==> config.mk <==
export PLATFORM = ihp-sg13g2
export DESIGN_NAME = decode_stage_hz_flat
export DESIGN_NICKNAME = d
export VERILOG_FILES = /design/src/rtl/decode_stage_hz_pkg.sv /design/src/rtl/decode_stage_hz_if.sv /design/src/rtl/decode_stage_hz_regfile_2r1w.sv /design/src/rtl/decode_stage_hz.sv /design/src/flat_wrapper.sv
export SDC_FILE = /design/constraint.sdc
export NUM_CORES = 2
export LEC_CHECK = 0
export BUFFER_PORTS_ARGS = -buffer_cell sg13g2_buf_1
export CAP_MARGIN = 20
export CORE_AREA = 18 18 481 484
export CTS_CLUSTER_SIZE = 7
export DETAILED_ROUTE_END_ITERATION = 8
export DIE_AREA = 0 0 499 502
export GPL_TIMING_DRIVEN = 0
export PLACE_DENSITY = 0.84
export SLEW_MARGIN = 20
export SYNTH_ARGS = -nofsm -noshare
export SYNTH_HDL_FRONTEND = slang
export SYNTH_SLANG_ARGS = --single-unit
==> constraint.sdc <==
create_clock -name clk -period 1.4 [get_ports clk]
set_input_delay 0 -clock clk [delete_from_list [all_inputs] [get_ports clk]]
set_output_delay 0 -clock clk [all_outputs]
set_load 0.01 [all_outputs]
==> src/rtl/decode_stage_hz_pkg.sv <==
// Shared decode-stage definitions: instruction field positions, opcodes, ALU codes,
// control bundle and FSM state encodings.
package decode_stage_hz_pkg;

   localparam int unsigned OpMsb = 31;
   localparam int unsigned OpLsb = 26;
   localparam int unsigned RaLsb = 21;
   localparam int unsigned RbLsb = 16;
   localparam int unsigned RdLsb = 11;
   localparam int unsigned ImmW  = 16;

   localparam logic [5:0] OpRAlu = 6'h00;
   localparam logic [5:0] OpAddi = 6'h01;
   localparam logic [5:0] OpLw   = 6'h02;
   localparam logic [5:0] OpSw   = 6'h03;
   localparam logic [5:0] OpBeq  = 6'h04;

   typedef enum logic [1:0] {
      AluAdd = 2'b00,
      AluSub = 2'b01,
      AluAnd = 2'b10,
      AluOr  = 2'b11
   } alu_op_e;

   localparam logic [1:0] StRun      = 2'd0;
   localparam logic [1:0] StLuBubble = 2'd1;
   localparam logic [1:0] StHold     = 2'd2;

   typedef struct packed {
      logic    valid;
      alu_op_e alu_op;
      logic    is_imm;
      logic    mem_rd;
      logic    mem_wr;
      logic    wb_en;
      logic    is_branch;
   } ctrl_t;

   // Only these formats read rb as a source operand; imm/load put rd in that field.
   function automatic logic op_uses_rb(input logic [5:0] op);
      return (op == OpRAlu) || (op == OpSw) || (op == OpBeq);
   endfunction

endpackage

==> src/rtl/decode_stage_hz_if.sv <==
// Fetch-to-decode handshake and ID/EX register bundle of the decode stage.
// master = decode stage; slave = the fetch/execute side around it.
interface decode_stage_hz_if #(
   parameter int unsigned XLEN = 32,
   parameter int unsigned PC_W = 32,
   parameter int unsigned AW   = 5
);
   logic            if_valid;
   logic [PC_W-1:0] if_pc;
   logic [31:0]     if_instr;
   logic            id_ready;

   logic            ex_valid;
   logic [PC_W-1:0] ex_pc;
   logic [XLEN-1:0] ex_a;
   logic [XLEN-1:0] ex_b;
   logic [XLEN-1:0] ex_imm;
   logic [AW-1:0]   ex_ra;
   logic [AW-1:0]   ex_rb;
   logic [AW-1:0]   ex_rd;
   logic [1:0]      ex_alu_op;
   logic            ex_is_imm;
   logic            ex_mem_rd;
   logic            ex_mem_wr;
   logic            ex_wb_en;
   logic            ex_is_branch;

   modport master (
      input  if_valid, if_pc, if_instr,
      output id_ready, ex_valid, ex_pc, ex_a, ex_b, ex_imm, ex_ra, ex_rb, ex_rd,
             ex_alu_op, ex_is_imm, ex_mem_rd, ex_mem_wr, ex_wb_en, ex_is_branch
   );

   modport slave (
      output if_valid, if_pc, if_instr,
      input  id_ready, ex_valid, ex_pc, ex_a, ex_b, ex_imm, ex_ra, ex_rb, ex_rd,
             ex_alu_op, ex_is_imm, ex_mem_rd, ex_mem_wr, ex_wb_en, ex_is_branch
   );
endinterface

==> src/rtl/decode_stage_hz_regfile_2r1w.sv <==
// Two-read/one-write register file, register 0 hard-wired to zero.
// WB_BYPASS_EN: a same-cycle write is forwarded to a matching read port.
module decode_stage_hz_regfile_2r1w #(
   parameter int unsigned XLEN  = 32,
   parameter int unsigned NREGS = 32,
   localparam int unsigned AW   = $clog2(NREGS)
) (
   input  logic            clk,
   input  logic            reset,
   input  logic            wb_en,
   input  logic [AW-1:0]   wb_addr,
   input  logic [XLEN-1:0] wb_data,
   input  logic [AW-1:0]   raddr_a,
   output logic [XLEN-1:0] rdata_a,
   input  logic [AW-1:0]   raddr_b,
   output logic [XLEN-1:0] rdata_b
);

   logic [XLEN-1:0] mem_q [NREGS];

   always_ff @(posedge clk) begin
      if (reset) begin
         for (int i = 0; i < NREGS; i++) begin
            mem_q[i] <= '0;
         end
      end else if (wb_en && (wb_addr != '0)) begin
         mem_q[wb_addr] <= wb_data;
      end
   end

   always_comb begin
      rdata_a = (raddr_a == '0) ? '0 : mem_q[raddr_a];
      rdata_b = (raddr_b == '0) ? '0 : mem_q[raddr_b];
`ifdef WB_BYPASS_EN
      if (wb_en && (wb_addr == raddr_a) && (raddr_a != '0)) begin
         rdata_a = wb_data;
      end
      if (wb_en && (wb_addr == raddr_b) && (raddr_b != '0)) begin
         rdata_b = wb_data;
      end
`endif
   end

endmodule

==> src/rtl/decode_stage_hz.sv <==
// Decode stage: decode, register read, load-use hazard bubble, flush/stall, ID/EX register.
// WB_BYPASS_EN undefined: a pending write to a source register also forces one bubble.
module decode_stage_hz
   import decode_stage_hz_pkg::*;
#(
   parameter int unsigned XLEN  = 32,
   parameter int unsigned PC_W  = 32,
   parameter int unsigned NREGS = 32,
   localparam int unsigned AW   = $clog2(NREGS)
) (
   input  logic              clk,
   input  logic              reset,
   input  logic              stall_in,
   input  logic              flush,
   input  logic              wb_en,
   input  logic [AW-1:0]     wb_addr,
   input  logic [XLEN-1:0]   wb_data,
   decode_stage_hz_if.master bus
);

   logic [5:0]      op;
   logic [AW-1:0]   dec_ra;
   logic [AW-1:0]   dec_rb;
   logic [AW-1:0]   dec_rd;
   logic [XLEN-1:0] dec_imm;
   ctrl_t           dec_ctrl;
   logic            uses_rb;
   logic [XLEN-1:0] rdata_a;
   logic [XLEN-1:0] rdata_b;

   logic            lu_hit;
   logic            wb_hit;
   logic            hazard;
   logic            load_bubble;
   logic            id_ready;
   logic [1:0]      state_q;
   logic [1:0]      state_d;

   logic [PC_W-1:0] ex_pc_q;
   logic [XLEN-1:0] ex_a_q;
   logic [XLEN-1:0] ex_b_q;
   logic [XLEN-1:0] ex_imm_q;
   logic [AW-1:0]   ex_ra_q;
   logic [AW-1:0]   ex_rb_q;
   logic [AW-1:0]   ex_rd_q;
   ctrl_t           ex_ctrl_q;

   decode_stage_hz_regfile_2r1w #(
      .XLEN  (XLEN),
      .NREGS (NREGS)
   ) u_regfile (
      .clk     (clk),
      .reset   (reset),
      .wb_en   (wb_en),
      .wb_addr (wb_addr),
      .wb_data (wb_data),
      .raddr_a (dec_ra),
      .rdata_a (rdata_a),
      .raddr_b (dec_rb),
      .rdata_b (rdata_b)
   );

   always_comb begin
      op       = bus.if_instr[OpMsb:OpLsb];
      dec_ra   = bus.if_instr[RaLsb +: AW];
      dec_rb   = bus.if_instr[RbLsb +: AW];
      dec_rd   = bus.if_instr[RbLsb +: AW];
      dec_imm  = {{(XLEN - ImmW){bus.if_instr[ImmW-1]}}, bus.if_instr[ImmW-1:0]};
      uses_rb  = op_uses_rb(op);
      dec_ctrl = '0;
      case (op)
         OpRAlu: begin
            dec_ctrl.valid  = 1'b1;
            dec_ctrl.alu_op = alu_op_e'(bus.if_instr[1:0]);
            dec_ctrl.wb_en  = 1'b1;
            dec_rd          = bus.if_instr[RdLsb +: AW];
         end
         OpAddi: begin
            dec_ctrl.valid  = 1'b1;
            dec_ctrl.alu_op = AluAdd;
            dec_ctrl.is_imm = 1'b1;
            dec_ctrl.wb_en  = 1'b1;
         end
         OpLw: begin
            dec_ctrl.valid  = 1'b1;
            dec_ctrl.alu_op = AluAdd;
            dec_ctrl.is_imm = 1'b1;
            dec_ctrl.mem_rd = 1'b1;
            dec_ctrl.wb_en  = 1'b1;
         end
         OpSw: begin
            dec_ctrl.valid  = 1'b1;
            dec_ctrl.alu_op = AluAdd;
            dec_ctrl.is_imm = 1'b1;
            dec_ctrl.mem_wr = 1'b1;
         end
         OpBeq: begin
            dec_ctrl.valid     = 1'b1;
            dec_ctrl.alu_op    = AluSub;
            dec_ctrl.is_branch = 1'b1;
         end
         default: ;
      endcase
   end

   always_comb begin
      lu_hit = ex_ctrl_q.valid & ex_ctrl_q.mem_rd & (ex_rd_q != '0) &
               ((ex_rd_q == dec_ra) | (uses_rb & (ex_rd_q == dec_rb)));
`ifdef WB_BYPASS_EN
      wb_hit = 1'b0;
`else
      // Without forwarding the read port still sees the old value this cycle.
      wb_hit = wb_en & (wb_addr != '0) &
               ((wb_addr == dec_ra) | (uses_rb & (wb_addr == dec_rb)));
`endif
      // The instruction held in LU_BUBBLE is re-read with fresh data, so it is not re-checked.
      hazard      = bus.if_valid & dec_ctrl.valid & (state_q != StLuBubble) & (lu_hit | wb_hit);
      load_bubble = flush | ~bus.if_valid | ~dec_ctrl.valid | hazard;
   end

   always_comb begin
      state_d  = StRun;
      id_ready = 1'b1;
      if (stall_in) begin
         state_d  = StHold;
         id_ready = 1'b0;
      end else if (flush) begin
         state_d  = StRun;
         id_ready = 1'b1;
      end else if (hazard) begin
         state_d  = StLuBubble;
         id_ready = 1'b0;
      end
      // Nothing is captured while reset is asserted, so fetch must not advance.
      if (reset) begin
         id_ready = 1'b0;
      end
   end

   always_ff @(posedge clk) begin
      if (reset) begin
         state_q   <= StRun;
         ex_pc_q   <= '0;
         ex_a_q    <= '0;
         ex_b_q    <= '0;
         ex_imm_q  <= '0;
         ex_ra_q   <= '0;
         ex_rb_q   <= '0;
         ex_rd_q   <= '0;
         ex_ctrl_q <= '0;
      end else begin
         state_q <= state_d;
         if (!stall_in) begin
            if (load_bubble) begin
               ex_pc_q   <= '0;
               ex_a_q    <= '0;
               ex_b_q    <= '0;
               ex_imm_q  <= '0;
               ex_ra_q   <= '0;
               ex_rb_q   <= '0;
               ex_rd_q   <= '0;
               ex_ctrl_q <= '0;
            end else begin
               ex_pc_q   <= bus.if_pc;
               ex_a_q    <= rdata_a;
               ex_b_q    <= rdata_b;
               ex_imm_q  <= dec_imm;
               ex_ra_q   <= dec_ra;
               ex_rb_q   <= dec_rb;
               ex_rd_q   <= dec_rd;
               ex_ctrl_q <= dec_ctrl;
            end
         end
      end
   end

   assign bus.id_ready     = id_ready;
   assign bus.ex_valid     = ex_ctrl_q.valid;
   assign bus.ex_pc        = ex_pc_q;
   assign bus.ex_a         = ex_a_q;
   assign bus.ex_b         = ex_b_q;
   assign bus.ex_imm       = ex_imm_q;
   assign bus.ex_ra        = ex_ra_q;
   assign bus.ex_rb        = ex_rb_q;
   assign bus.ex_rd        = ex_rd_q;
   assign bus.ex_alu_op    = ex_ctrl_q.alu_op;
   assign bus.ex_is_imm    = ex_ctrl_q.is_imm;
   assign bus.ex_mem_rd    = ex_ctrl_q.mem_rd;
   assign bus.ex_mem_wr    = ex_ctrl_q.mem_wr;
   assign bus.ex_wb_en     = ex_ctrl_q.wb_en;
   assign bus.ex_is_branch = ex_ctrl_q.is_branch;

endmodule

==> src/flat_wrapper.sv <==
// flat-port wrapper written by rule: the top's interface ports become plain ports
module decode_stage_hz_flat import decode_stage_hz_pkg::*;
#(
   parameter int unsigned XLEN  = 32,
   parameter int unsigned PC_W  = 32,
   parameter int unsigned NREGS = 32,
   localparam int unsigned AW   = $clog2(NREGS)
)
  (clk, reset, stall_in, flush, wb_en, wb_addr, wb_data, bus_if_valid, bus_if_pc, bus_if_instr, bus_id_ready, bus_ex_valid, bus_ex_pc, bus_ex_a, bus_ex_b, bus_ex_imm, bus_ex_ra, bus_ex_rb, bus_ex_rd, bus_ex_alu_op, bus_ex_is_imm, bus_ex_mem_rd, bus_ex_mem_wr, bus_ex_wb_en, bus_ex_is_branch);
  decode_stage_hz_if #(.XLEN(XLEN), .PC_W(PC_W), .AW(5)) bus_i ();
  input  logic clk;
  input  logic reset;
  input  logic stall_in;
  input  logic flush;
  input  logic wb_en;
  input  logic [AW-1:0] wb_addr;
  input  logic [XLEN-1:0] wb_data;
  input wire logic [$bits(bus_i.if_valid)-1:0] bus_if_valid;
  input wire logic [$bits(bus_i.if_pc)-1:0] bus_if_pc;
  input wire logic [$bits(bus_i.if_instr)-1:0] bus_if_instr;
  output wire logic [$bits(bus_i.id_ready)-1:0] bus_id_ready;
  output wire logic [$bits(bus_i.ex_valid)-1:0] bus_ex_valid;
  output wire logic [$bits(bus_i.ex_pc)-1:0] bus_ex_pc;
  output wire logic [$bits(bus_i.ex_a)-1:0] bus_ex_a;
  output wire logic [$bits(bus_i.ex_b)-1:0] bus_ex_b;
  output wire logic [$bits(bus_i.ex_imm)-1:0] bus_ex_imm;
  output wire logic [$bits(bus_i.ex_ra)-1:0] bus_ex_ra;
  output wire logic [$bits(bus_i.ex_rb)-1:0] bus_ex_rb;
  output wire logic [$bits(bus_i.ex_rd)-1:0] bus_ex_rd;
  output wire logic [$bits(bus_i.ex_alu_op)-1:0] bus_ex_alu_op;
  output wire logic [$bits(bus_i.ex_is_imm)-1:0] bus_ex_is_imm;
  output wire logic [$bits(bus_i.ex_mem_rd)-1:0] bus_ex_mem_rd;
  output wire logic [$bits(bus_i.ex_mem_wr)-1:0] bus_ex_mem_wr;
  output wire logic [$bits(bus_i.ex_wb_en)-1:0] bus_ex_wb_en;
  output wire logic [$bits(bus_i.ex_is_branch)-1:0] bus_ex_is_branch;
  assign bus_i.if_valid = bus_if_valid;
  assign bus_i.if_pc = bus_if_pc;
  assign bus_i.if_instr = bus_if_instr;
  assign bus_id_ready = bus_i.id_ready;
  assign bus_ex_valid = bus_i.ex_valid;
  assign bus_ex_pc = bus_i.ex_pc;
  assign bus_ex_a = bus_i.ex_a;
  assign bus_ex_b = bus_i.ex_b;
  assign bus_ex_imm = bus_i.ex_imm;
  assign bus_ex_ra = bus_i.ex_ra;
  assign bus_ex_rb = bus_i.ex_rb;
  assign bus_ex_rd = bus_i.ex_rd;
  assign bus_ex_alu_op = bus_i.ex_alu_op;
  assign bus_ex_is_imm = bus_i.ex_is_imm;
  assign bus_ex_mem_rd = bus_i.ex_mem_rd;
  assign bus_ex_mem_wr = bus_i.ex_mem_wr;
  assign bus_ex_wb_en = bus_i.ex_wb_en;
  assign bus_ex_is_branch = bus_i.ex_is_branch;
  decode_stage_hz #(.XLEN(XLEN), .PC_W(PC_W), .NREGS(NREGS)) u_core (.clk(clk), .reset(reset), .stall_in(stall_in), .flush(flush), .wb_en(wb_en), .wb_addr(wb_addr), .wb_data(wb_data), .bus(bus_i));
endmodule
==> run_results.csv <==
group,metric,value,unit
yosys,ys_ff_latch,1129,
global_routing,grt_usage,22.7,%
yosys,syn-instance-count,6401,
drt,top_layer_used,"Metal5",
global_routing,grt_pass1_wl,607,mm
setup_path,path_max_fanout,8,
sta,tightest_slew,692,ps
final_layout,areaGrowthSynthToFinish,25.3,%
placed_design,io_buffers,208,
floorplanning,dieArea,250000,um2
final_layout,seq_area,55300,um2
yosys,synth_comb_area_leader,"multiplexers",
status,violations,"fanout limit, setup timing",
drt,ant_nets,0,
drt,drt_iter0_markers,10397,
yosys,synth_flop_cell,"dfrbpq_1",
sta,relSlewSlack,72.4,%
cts,cts_buffer_depth,4,
worst_hold_path,hp-class,"input port to flop",
sta,timing_max_transition_violations_final,0,
floorplanning,core,215000,um2
final_layout,drive_above_1_share,10.6,%
cts,clock-sinks,1129,
setup_path,criticalPathCategory,"input port to flop",
sta,clock_skew,15.8,ps
yosys,synth.distinct_cells,31,
power,powerDensity,577,nW/um2
sta,finalSetupViolations,545,
power,ir_drop,22600,uV
floorplanning,io_pins,259,
cts,cts.reportedPaths.clkPinSlew,30,ps
drt,avgViaCountPerCell,7.74,
drt,postRouteWirelength,460,mm
setup_path,cp.required,1670,ps
yosys,synthMuxAreaShare,18.1,%
final_layout,layout.nets,8820,
cts,numCtsBuffers,211,
sta,period_minus_slack,1880,ps
sta,rsz0062_at_grt,"true",
setup_path,worstPathArrival,2150,ps
sta,drv_fanout,2,
setup_path,startpoint_type,"input port",
final_layout,multi_input_area,54400,um2
final_layout,final_cell_mix,"o21ai_1, nand2_1, tiehi",
drt,post_drt_wl_per_cell,52.7,um
floorplanning,well_tap_count,0,
power,fin_total_pwr,84.7,mW
yosys,ys_warn_count,1,
setup_path,end_kind,"flop",
cts,clk_latency,430,ps
drt,drtPass1Iterations,6,
cts,cts_tree,"built",
sta,setup_slack,-478,ps
global_routing,grt_max_degree,17,
cts,cts_max_level,5,
drt,dr_wl_metal4,97.7,mm
yosys,synth_compound_gate_area_share,11.2,%
placed_design,hpwl,349,mm
floorplanning,die_h,502,um
power,p_leak,5520,nW
yosys,synthSimpleGateAreaFrac,16.9,%
floorplanning,die_w,499,um
sta,post-route-period-util,134,%
yosys,yosysSeqAreaShare,47.3,%
placed_design,place_congestion,0.668,
drt,wl_metal3,183,mm
drt,wl_metal2,159,mm
sta,fmax,533,MHz
cts,cts_root_buf,"buf_16",
yosys,syn-cell-area,117000,um2
final_layout,n_fill_cell,8783,
status,status,"finished with violations",
global_routing,grt_pass1_vias,60644,
sta,final_hold_viol_count,0,
final_layout,layout_commonest_cell,"o21ai_1",
floorplanning,initial_core_util,54.4,%
job,drv_cap,0,
drt,drc_errors,0,
yosys,synth_xor_area_share,0.223,%
floorplanning,core.rowCount,123,
global_routing,grt_overflow,0,
global_routing,antenna_found_initial,3,
drt,vias,67462,
sta,fin_hold_ws,136,ps
yosys,synth_area_per_cell,18.3,um2
## worst paths after layout
check	startpoint	cells after the start	slack (ps)	end
worst min register to register	u_core.bus.ex_imm[5]$_SDFFE_PP0N_	2	280	u_core.bus.ex_imm[5]$_SDFFE_PP0N_
worst max register to register	u_core.bus.ex_rd[0]$_SDFFE_PP0N_	12	-270	u_core.bus.ex_pc[17]$_SDFFE_PP0N_
worst min-delay path	bus_if_pc[22]	4	140	u_core.bus.ex_pc[22]$_SDFFE_PP0N_
worst max-delay path	bus_if_instr[24]	11	-480	u_core.bus.ex_a[17]$_SDFFE_PP0N_
## cell type report
class	instances	area share, %
Sequential cell	1129	37.7
Clock buffer	214	6.62
Antenna cell	2	0.00742
Timing Repair Buffer	980	7.37
Tie cell	1129	5.59
Inverter	90	0.334
Multi-Input combinational cell	4444	37.1
Buffer	728	5.28
## routing by layer
| metal | GRT usage (%) | vias up |
|---|---|---|
| Metal2 | 45.8 | 30939 |
| Metal4 | 11.1 | 1363 |
| Metal1 | - | 27060 |
| Metal3 | 33.3 | 8100 |
| Metal5 | 2.45 | - |
## registers in the layout (all words and copies together) (netlist names), 2 cells and up
signal	flops
u_core.bus.ex_a	32
u_core.bus.ex_alu_op	2
u_core.bus.ex_b	32
u_core.bus.ex_imm	16
u_core.bus.ex_pc	32
u_core.bus.ex_ra	5
u_core.bus.ex_rb	5
u_core.bus.ex_rd	5
u_core.state_q	2
u_core.u_regfile.mem_q	992
## per-stage QoR
step                worst slack (ps)  TNS (ps)  util [%]  std cells  instance area, um2
floorplan                       8.05         0         -       7529              125000
global placement                -959    -49400      58.9       7737              127000
detailed placement             -2540   -476300      61.0       8359              131000
CTS                             -145     -8490      68.0       8695              146000
global route                    -338    -32040      68.1       8714              147000
finish                          -478    -52910      68.2       8716              147000
## critical path, stage by stage
cell,delay [ps]
buf_2,100
buf_2,130
buf_2,180
buf_2,140
buf_2,190
buf_2,180
buf_4,160
buf_2,160
buf_4,150
a221oi_1,510
o21ai_1,200
## synth_stat cells (49+ instances only)
cell type  count  area (um2)
nand2_1     1170        8490
nor2b_1       49         445
nand2b_1    1018        9240
inv_1         90         490
dfrbpq_1    1129       55300
buf_1        333        2420
buf_2        294        2670
mux4_1       476       18100
mux2_1       168        3050
nor2_1        88         639
a221oi_1      98        1420
buf_4         90        1310
o21ai_1     1186       10800
## report_power, final
group,switching (mW),internal [mW],total (mW)
sequential,0.122,44.0,44.1
clock,11.2,22.2,33.4
combinational,3.98,3.15,7.14
total,15.3,69.4,84.7
## logic make-up (layout without fill, tap and decap cells)
family                    count (synthesis)  in the layout
and+or+nand+nor                        2415           2415
AOI/OAI and AO/OA                      1367           1367
xor gates and xnor gates                 18             18
buffers and inverters                   827           2012
other                                     1           1131
DFF                                    1129           1129
muxes                                   644            644
## repair_timing
item,4_1_cts,5_1_grt
resized for setup,566,86
endpoints found under the hold margin,278,0
pin swaps,76,18
hold buffers,96,0
setup buffers,34,22
setup endpoints to repair,212,659
No activity file was read; power rests on OpenSTA's default activity.
